## src/rtl/uart_tx_feeder.sv

```systemverilog
// uart_tx_feeder: byte FIFO that feeds a UART transmitter one frame at a time
module uart_tx_feeder #(
  parameter int MAXTAM    = 8,
  parameter int ADDR_BITS = 4
) (
  input  logic                 i_clk,
  input  logic                 i_reset,
  input  logic                 i_wr,
  input  logic [MAXTAM-1:0]    i_wr_data,
  output logic                 o_full,
  output logic                 o_empty,
  output logic [ADDR_BITS:0]   o_count,
  output logic                 o_overflow,
  output logic                 o_tx_start,
  output logic [MAXTAM-1:0]    o_tx_byte,
  input  logic                 i_tx_done,
  output logic                 o_busy
);
  typedef enum logic [1:0] {IDLE, LOAD, WAIT} state_t;
  localparam logic [ADDR_BITS:0] DEPTH = {1'b1, {ADDR_BITS{1'b0}}};
  state_t state, state_n;
  logic [MAXTAM-1:0] mem [2**ADDR_BITS];
  logic [ADDR_BITS-1:0] rd_ptr, wr_ptr;
  logic done_q, done_rise, push, pop;
  assign o_full = o_count == DEPTH;
  assign o_empty = o_count == '0;
  assign o_tx_start = state == LOAD;
  assign o_busy = state != IDLE;
  assign push = i_wr & ~o_full;
  assign pop = (state == IDLE) & ~o_empty;
  assign done_rise = i_tx_done & ~done_q;
  // next state: pop in IDLE, one start cycle in LOAD, wait for a fresh done edge
  always_comb begin
    state_n = state;
    state_n = state == IDLE ? (pop ? LOAD : IDLE) :
              state == LOAD ? WAIT :
              (done_rise ? IDLE : WAIT);
  end
  // storage array; stale contents are harmless because count gates reads
  always_ff @(posedge i_clk) begin
    if (push) mem[wr_ptr] <= i_wr_data;
  end
  // pointers, occupancy, overflow flag, done edge register, state and tx byte
  always_ff @(posedge i_clk) begin
    if (i_reset) begin
      state      <= IDLE;
      rd_ptr     <= '0;
      wr_ptr     <= '0;
      o_count    <= '0;
      o_overflow <= 1'b0;
      o_tx_byte  <= '0;
      done_q     <= 1'b0;
    end else begin
      state      <= state_n;
      done_q     <= i_tx_done;
      o_overflow <= i_wr & o_full;
      o_count    <= o_count + {{ADDR_BITS{1'b0}}, push} - {{ADDR_BITS{1'b0}}, pop};
      if (push) wr_ptr <= wr_ptr + 1'b1;
      if (pop) begin
        rd_ptr    <= rd_ptr + 1'b1;
        o_tx_byte <= mem[rd_ptr];
      end
    end
  end
endmodule

```

## config.mk

```make
export PLATFORM = asap7
export DESIGN_NAME = uart_tx_feeder
export DESIGN_NICKNAME = d
export VERILOG_FILES = /design/src/rtl/uart_tx_feeder.sv
export SDC_FILE = /design/constraint.sdc
export NUM_CORES = 1
export LEC_CHECK = 0
export BUFFER_PORTS_ARGS = -buffer_cell BUFx2_ASAP7_75t_R
export CORE_MARGIN = 2.5
export CORE_UTILIZATION = 40
export CORNER = TC
export DETAILED_ROUTE_END_ITERATION = 8
export PLACE_DENSITY_LB_ADDON = 0.05
export SYNTH_ARGS = -nofsm -noshare
export SYNTH_HDL_FRONTEND = slang
export SYNTH_SLANG_ARGS = --single-unit
export TNS_END_PERCENT = 50
```

## constraint.sdc

```tcl
# times in ps, capacitances in fF
create_clock -name i_clk -period 467 [get_ports i_clk]
set_input_delay 140.1 -clock i_clk [delete_from_list [all_inputs] [get_ports i_clk]]
set_output_delay 140.1 -clock i_clk [all_outputs]
set_load 1 [all_outputs]
```

After elaboration in Yosys (flattened, before gate mapping)
Memories as Yosys holds them, arrays and structs flattened. A register that Yosys moved wholly into a read port is not among the register bits.
Cells that the tools add are included.
{ "word_totals": {"reg_bits": 17, "mem_count": 1, "ram_bits": 128, "in_bits": 12, "elab_cells": 29, "out_inout_bits": 18} }
{ "classes": {"reduce_logical": 3, "eq_ne": 2, "n_bitwise": 7, "add_sub_neg": 4, "mux": 6} }
{ "memory_table": {"columns": ["name", "words", "word_bits", "rd", "rd_clocked_by_memory_dff", "write_ports", "line", "source"], "rows": [
  ["mem", 16, 8, 1, 1, 1, "22", "logic [MAXTAM-1:0] mem [2**ADDR_BITS];"]
]} }
{ "op_table": {"columns": ["operator", "count"], "rows": [
  ["$add 4x1->4 const B", 2],
  ["$mux 2", 3],
  ["$add 5x1->5", 1],
  ["$eq 5x5->1 const B", 1],
  ["$logic_not 5->1", 1],
  ["$sub 5x1->5", 1],
  ["$and 1x1->1", 4],
  ["$mux 1", 3],
  ["$not 1->1", 3],
  ["$eq 2x1->1 const B", 1],
  ["$logic_not 2->1", 1],
  ["$reduce_bool 2->1", 1]
]} }

Logic depth before layout (Yosys ltp)
Gate-level depths: netlist (run 1).
{ "depth": {"word_depth": 5, "ltp_mapped": 11, "ltp_nobuf": 9} }

Worst setup path after synthesis (run 1)
OpenSTA, ideal clock, no wires.
{ "synth_path": {"path_kind": "input-to-reg", "start": "input port i_wr", "end": "register o_count[2]", "slack_ps": 83.2, "cell_stages": 9, "t_arrival_ps": 366.6, "required_time_ps": 449.8, "cell_sequence": "INVx2 > AOI21x1 > BUFx6f > XOR2x2 > OR2x2 > FAx1 > XNOR2x2 > XNOR2x2 > AND2x2"} }
{ "synth_between": {"elab_chain_cells": 3} }
{ "synth_lines": {"columns": ["item", "line", "source"], "rows": [
  ["from (decl)", "8", "input logic i_wr,"],
  ["$and 1x1->1", "29", "assign push = i_wr & ~o_full;"],
  ["$add 5x1->5", "57", "o_count <= o_count + {{ADDR_BITS{1'b0}}, push} - {{ADDR_BITS{1'b0}}, pop};"],
  ["$sub 5x1->5", "57", null],
  ["to (signal assigned)", "57", null],
  ["to (decl)", "12", "output logic [ADDR_BITS:0] o_count,"]
]} }
No other way between the ends.
A chain may end at the register's enable or synchronous reset.

Worst setup path in the final report (run 1)
{ "layout_path": {"start": "register o_count[2]", "end": "output port o_full"} }
{ "layout_between": {"elab_chain_cells": 1} }
{ "layout_lines": {"columns": ["item", "line", "source"], "rows": [
  ["$eq 5x5->1", "25", "assign o_full = o_count == DEPTH;"],
  ["to (decl)", "10", "output logic o_full,"]
]} }
No other way between the ends.

==> results of run 1 <==
[layer usage]
layer | share of wire (%) | track usage (%) | vias to the layer above
M7 | 0 | 0 | -
M5 | 2.2 | 1.18 | 0
M3 | 48 | 11.5 | 292
M6 | 0 | 0 | 0
M1 | - | - | 2700
M4 | 6.0 | 1.73 | 37
M2 | 44 | 13.5 | 3759
[per-stage QoR]
step | setup WS [ps] | std cells | area, um2 | total power, mW
after floorplan | 83.2 | 814 | 106 | 1.08
after global placement | 65.1 | 910 | 107 | 1.15
after detailed placement | 63.3 | 910 | 107 | 1.15
after CTS | 53.7 | 941 | 112 | 1.53
after global routing | 46.3 | 941 | 112 | 1.57
final | 58.1 | 941 | 112 | 1.52
[report_power, final]
part / leakage [nW] / switching [mW] / total [mW] / internal (mW)
Combinational: 55.1 / 0.236 / 0.516 / 0.280
Clock: 8.11 / 0.155 / 0.382 / 0.227
Sequential: 34.1 / 0.0798 / 0.619 / 0.539
Total: 97.3 / 0.471 / 1.52 / 1.05
[how the worst min path moves through the flow]
stage                    start    endpoint  slack (ps)
finish              mem[14][6]  mem[14][6]          52
global route        mem[10][7]  mem[10][7]          54
CTS                 mem[14][6]  mem[14][6]          52
detailed placement  mem[14][6]  mem[14][6]          52
global placement    mem[14][7]  mem[14][7]          52
floorplan           mem[10][7]  mem[10][7]          50
[critical path, delay by kind of cell, from the launching register on]
| kind | cells | cell delay (ps) |
|---|---|---|
| buffers and inverters | 1 | 20 |
| AND/OR/NAND/NOR | 2 | 82 |
| flip-flops | 1 | 79 |
[layout by cell type, fill, tap and decap left out, types with 3 or more instances in the layout]
cell type / n
INVx1: 88
BUFx10: 18
XNOR2x2: 7
NOR2x1: 92
OR3x1: 5
AND4x1: 9
BUFx3: 13
INVx2: 3
OR2x2: 3
AND5x2: 7
OA211x2: 67
OA33x2: 12
AO21x1: 80
INVx3: 4
AND3x1: 11
BUFx2: 30
AND2x2: 10
INVx5: 3
OA21x2: 37
AO21x2: 15
OR4x1: 11
OAI21x1: 8
NAND2x1: 118
DFFHQNx1: 152
[layout make-up]
type / instances / area (um2) / share of cell area (%)
multi-input cells: 504 / 51.0 / 45.4
repair buffers: 44 / 3.54 / 3.16
clock inverters: 7 / 0.598 / 0.533
inverters: 91 / 4.02 / 3.59
clock buffers: 24 / 4.96 / 4.42
flip-flops and latches: 153 / 44.6 / 39.8
well taps: 118 / 3.44 / 3.07
[cell families (layout without fill, tap and decap cells)]
family	count (synthesis)	count (layout)	share of synthesized area (%)
flip-flops	153	153	42.1
AO/OA/AOI/OAI	226	226	22.7
buffers and inverters	157	166	9.73
adder cells (fa/ha/maj)	1	1	0.193
XOR/XNOR	9	9	1.36
AND/OR/NAND/NOR	268	268	23.8
[sequential cells by signal, indices dropped and copies added, names as in the netlist]
signal / cells
done_q: 1
mem: 128
o_count: 5
o_overflow: 1
o_tx_byte: 8
rd_ptr: 4
state: 2
wr_ptr: 4
==> run metrics, run 1 <==
count leader, synth DFFHQNx1; final setup vio count 0; post-layout util 43.5%; Final nets between 800 and 900; Cell variety after synth 32; Pre-antenna DRT Iters 4; synth top area cells DFFHQNx1, NAND2x1, NOR2x1; P&R area growth vs syn 5.93%; Mapped Cells between 800 and 900; Routability Congestion 0.527; flops & latches, synth 153; WL/cell 2.32 um; DIE AREA 452 um2; maximum vdd ir drop 0.00568 V; Core ar. 258 um2; clock buffer count from CTS 17; post-synthesis area per instance 0.130 um2; M3 WL between 1000 and 1500 um; slowest library cell on the worst path DFFHQNx1; Synth top area share 42.1%; Resize count post-CTS 0; CP Launch Point o_count[2]; Setup crit start kind flop; Worst Hold Depth 1; CTS tree built; Period Utilization, post-route 87.6%; fill count 1269; M2 WL 948 um; CTS Buffer Depth 2; Detailed Route Iter0 Violations 158; sequential area share after synthesis 42.1%; Vias/cell 7.21; CTS Root Cell BUFx4; Starting Density a little over 40%; post-CTS setup buffers 0; Setup crit end o_full; clock sinks about 150; worst skew pair latency 86 ps; Worst setup EP type primary output; min Tclk post-route between 400 and 500 ps; Power Density about 14000 nW/um2; Leakage 97.3 nW; Required @ worst endpoint 327 ps; Slew @ Worst Pin 198 ps; RSZ-0062 raised after global routing false; Slew Limit Fails 0; vias in the first global route 6087; Clock transition at path regs 17 ps; die span in x 21.3 um; Post-DP HPWL 1430 um; synthesized area between 100 and 150 um2; status completed; CP cell instances AND4x2, AND2x2, BUFx2; RR Startpoint o_count[2]; # Max-Cap Violations 0; R2R cell count 8; Ports 30; biggest area consumer among synthesized cells DFFHQNx1; asr flop ratio synth 0%; crit path DAT 269 ps; fmax 2450 MHz; Residual DRC 0; Die H between 20 and 25 um; CP Max Fanout 7; Slew headroom 38.1%; antenna cell count 0; Antenna Violating Nets Remaining 0; dominant synthesized flop cell DFFHQNx1; Crit path largest cell delay around 79 ps; gr ovfl total 0; row cnt 59; post-synthesis net count between 800 and 900; layout cell share with drive strength beyond 1 around 30%; via count 6788; CTS Hold Bufs 0; most frequent cells after synthesis DFFHQNx1, NAND2x1, NOR2x1; Setup TNS 0 ps; routed wire length 2180 um; H-tree Lvls 4; M4 wire len 131 um; all-layer global routing usage between 5 and 6%; crit path kind reg2out; first-pass GRT wire length 3320 um; Hold Crit Class reg2reg; Hold Slack just over 50 ps; Crit Reg-Reg Endpoint o_count[2]; Port-buffer cells 29; YS warnings 1; clk_skew approximately 6.7 ps; Final Hold Vio Count 0; largest net degree at the start of global routing 32; R2R Setup Slk slightly below 90 ps
Note: power is estimated with default switching activity, not from simulation.
==> run 2, diff against run 1 <==
clock period = 335 ps   (was 467 ps; I/O delays follow)
==> run 2 against run 1 <==
Sequential cell count is the same. Global-route usage rose by 0.12 points. Setup slack got worse by 57 ps. Die area did not move. Via count is 1.2% higher. Clock-buffer cell count grew 4. Worst hold slack lost 21 ps. Critical endpoint is now o_count[2]. Register-to-register slack worse by 89 ps.
==> run metrics, run 2 (synthesis gave the netlist of run 1 again) <==
status completed; Leakage 106 nW; Largest register FFs 128; all-layer global routing usage 5.89%; Slew @ Worst Pin ~160 ps; layout cell share with drive strength beyond 1 ~33%; Area after DPL 110 um2; die span in x 21.3 um; via count 6867; Required @ worst endpoint around 410 ps; Reg with most FFs mem; Routability Congestion between 0.5 and 0.6; P&R area growth vs syn 10.4%; Clock transition at path regs around 18 ps; row cnt roughly 60; Tot Pwr 2.25 mW; routed wire length about 2200 um; M4 wire len 129 um; antenna cell count 0; Vias/cell 7.02; clock buffer count from CTS 17; crit path kind reg2reg; Period Utilization, post-route 99.7%; design area 117 um2; most frequent cells in the layout DFFHQNx1, NAND2x1, NOR2x1, INVx1, AO21x1; Finished Layout Cells 978; WL/cell 2.27 um; # Max-Cap Violations 0; clock sinks about 150; min Tclk post-route ~330 ps; Port-buffer cells 29; R2R cell count 9; Hold Slack 31.1 ps; most common cell after layout, fill and taps aside DFFHQNx1; Worst setup EP type flop; Starting Density 41.0%; Residual DRC 0; Detailed Route Iter0 Violations 201; Setup WS pre-CTS -14.5 ps; final setup vio count 0; maximum vdd ir drop 0.00924 V; H-tree Lvls 4; post-layout util 45.3%; CP Max Fanout 3; DIE AREA 452 um2; placed cell count 937; gr ovfl total 0; Final nets 860; first-pass GRT wire length 3380 um; M2 WL 998 um; M3 WL 1050 um; area of the multi-input gates approximately 51 um2; Setup crit start kind flop; largest net degree at the start of global routing 53; crit path DAT about 410 ps; Core ar. ~260 um2; Die H 21.3 um; Final WS setup about 0.92 ps; fmax between 2000 and 3000 MHz; biggest regs mem x128, o_tx_byte x8, o_count x5; Post-DP HPWL 1490 um; Antenna Violating Nets Remaining 0; Slew Limit Fails 0; Hold Crit Class in2reg; worst skew pair latency 86 ps; fill count 1292; Slew headroom 51.1%; Ports 30; CTS Buffer Depth 2; CTS Hold Bufs 0; Power Density roughly 19000 nW/um2; RSZ-0062 raised after global routing true; Final Hold Vio Count 0; Setup TNS 0 ps; CTS tree built; vias in the first global route 6176; Worst Hold Depth 2; CTS Root Cell BUFx4; FF+latch area 44.6 um2; Pre-antenna DRT Iters 4; clk_skew 6.40 ps
[run 2: path summary, 6_finish.rpt]
kind | endpoint | slack (ps) | startpoint
max | o_count[2] | 0.9 | o_count[3]
max reg2reg | o_count[2] | 0.9 | o_count[3]
min reg2reg | mem[14][7] | 51 | mem[14][7]
min | o_count[4] | 31 | i_reset
[run 2: power breakdown]
group / switching, mW / internal (mW) / total, mW / leakage (nW)
combinational: 0.364 / 0.437 / 0.802 / 62.8
clock: 0.218 / 0.387 / 0.605 / 9.63
sequential: 0.0885 / 0.752 / 0.840 / 34.1
total: 0.671 / 1.58 / 2.25 / 106
[run 2: layout make-up]
class | count | share of cell area [%]
timing repair buffer | 80 | 6.19
multi-input combinational | 504 | 43.7
tap | 118 | 2.94
inverter | 91 | 3.48
clock inverter | 4 | 0.299
sequential | 153 | 38.2
clock buffer | 28 | 5.23
[run 2: timing repair]
item                       CTS  global route
gates cloned                 0             0
setup buffers                5             5
setup endpoints to repair    2             5
pin swaps                    1             7
resized for setup            2             3
[run 2: critical path, cell delays in order, from the launching register on]
cell      delay [ps]
DFFHQNx1          55
BUFx3             22
AND5x2            40
OR2x2             24
XOR2x2            29
OR2x2             26
FAx1              35
XNOR2x2           45
XNOR2x2           28
AND2x2            19
[run 2: per-layer routing]
layer | GRT usage (%) | part of all wire [%]
M6 | 0 | 0
M7 | 0 | 0
M2 | 14.2 | 45
M4 | 1.77 | 5.8
M5 | 1.25 | 1.8
M3 | 11.3 | 47
==> run 3, diff against run 2 <==
RECOVER_POWER = 50   (was not set)
==> run 3 against run 2 <==
Critical path type unchanged. Sequential cell count unchanged. Sequential share of layout area grew 0.095 points. Sequential power is essentially flat. Setup slack about the same. Die area unchanged. Power about the same. Highest routed layer unchanged.
==> run metrics, run 3 (synthesis gave the netlist of run 1 again) <==
H-tree Lvls 4; crit path kind reg2reg; slowest library cell on the worst path DFFHQNx1; Leakage 105 nW; status completed; Hold Crit Class in2reg; post-layout util 45.2%; Largest register FFs 128; Required @ worst endpoint 411 ps; Final Hold Vio Count 0; Power Density 19300 nW/um2; Core ar. 258 um2; Antenna Violating Nets Remaining 0; Slew headroom 51.2%; hold endpoint o_count[4]; final setup vio count 0; die span in x 21.3 um; layout cell share with drive strength beyond 1 about a third; Area after DPL 110 um2; antenna cell count 0; Pre-antenna DRT Iters 6; Detailed Route Iter0 Violations roughly 200; Setup TNS 0 ps; CTS Buffer Depth 2; clk_skew between 6 and 7 ps; Crit path largest cell delay 55 ps; WL/cell 2.26 um; Setup crit start kind flop; Die H around 21 um; top layer in use M5; worst skew pair latency around 86 ps; crit path DAT approximately 410 ps; most common cell after layout, fill and taps aside DFFHQNx1; R2R Setup Slk 0.9 ps; cell family with most CP delay simple AND/OR/NAND/NOR gates; Crit Reg-Reg Endpoint o_count[2]; vias in the first global route 6176; clock buffer count from CTS 17; Finished Layout Cells 978; Tot Pwr 2.25 mW; Buf/Inv on CP 1; CTS Root Cell BUFx4; Slew Limit Fails 0; Ports 30; Hold Slack 31.0 ps; R2R cell count 9; placed cell count 937; first-pass GRT wire length roughly 3400 um; clock sinks 153; # Max-Cap Violations 0; CTS tree built; via count between 6000 and 7000; Final WS setup 0.919 ps; Starting Density 41.0%; biggest regs mem x128, o_tx_byte x8, o_count x5; fmax 2990 MHz; Worst setup EP type flop; Slew @ Worst Pin 156 ps; Period Utilization, post-route ~100%; row cnt 59; Routability Congestion ~0.54; CP cell instances BUFx3, AND5x2, OR2x2, XOR2x2, OR2x2, FAx1, XNOR2x2, XNOR2x2, AND2x2; Setup WS pre-CTS -14.5 ps; Residual DRC 0; Final nets 860; Worst Hold Depth 2; largest net degree at the start of global routing 53; RR Startpoint o_count[3]; CP Max Fanout 3; Clock transition at path regs about 18 ps; routed wire length 2210 um; RSZ-0062 raised after global routing true; maximum vdd ir drop 0.00929 V; P&R area growth vs syn 10.1%; M3 WL between 1000 and 1500 um; HP Start i_reset; gr ovfl total 0; M2 WL 986 um; design area 117 um2; Vias/cell 7.00; Post-DP HPWL 1490 um; min Tclk post-route 334 ps; most frequent cells in the layout DFFHQNx1, NAND2x1, NOR2x1, INVx1, AO21x1; Port-buffer cells 29; Reg with most FFs mem; all-layer global routing usage 5.89%; M4 wire len around 140 um; DIE AREA 452 um2
-- run 3: cell types whose count changed in the layout (fill, tap and decap cells not counted) --
cell    before  now
BUFx6f      11    8
BUFx2       30   38
BUFx3       41   36
-- run 3: timing repair --
item	CTS	global route
pin swaps	1	7
hold buffers	0	0
endpoints found under the setup margin	2	5
cloned	0	0
setup buffers	5	5
resized for setup	2	3
-- run 3: worst max-delay path by stage --
stage	from	slack (ps)	endpoint	cells past startpoint
5_1_grt	o_count[1]	-8	o_count[2]	9
3_3_place_gp	i_wr	-13	o_count[2]	9
2_1_floorplan	o_count[0]	-15	o_count[2]	9
6_report	o_count[3]	0.9	o_count[2]	9
4_1_cts	o_count[1]	1	o_count[2]	9
3_5_place_dp	i_wr	-14	o_count[2]	9
-- run 3: worst reg2reg max path, stage by stage (launching register included) --
cell and delay, ps:
DFFHQNx1 55, BUFx3 22, AND5x2 41, OR2x2 24, XOR2x2 29, OR2x2 27, FAx1 35, XNOR2x2 45
XNOR2x2 28, AND2x2 19
-- run 3: power breakdown --
group          internal, mW  switching, mW
registers             0.752         0.0885
logic                 0.437          0.363
clock network         0.387          0.218
-- run 3: final cells by class --
| type | count | area, um2 |
|---|---|---|
| clock buffers | 28 | 6.11 |
| clock inverters | 4 | 0.350 |
| fillers | 1294 | 141 |
| inverters | 91 | 4.07 |
| multi-input cells | 504 | 51.0 |
| flip-flops and latches | 153 | 44.6 |
| well taps | 118 | 3.44 |
| repair buffers | 80 | 6.94 |
-- run 3: per-layer routing --
metal / up-vias / GRT usage, %
M1: 2773 / -
M2: 3770 / 14.2
M3: 267 / 11.3
M4: 39 / 1.77
M5: 0 / 1.25
M6: 0 / 0
M7: - / 0
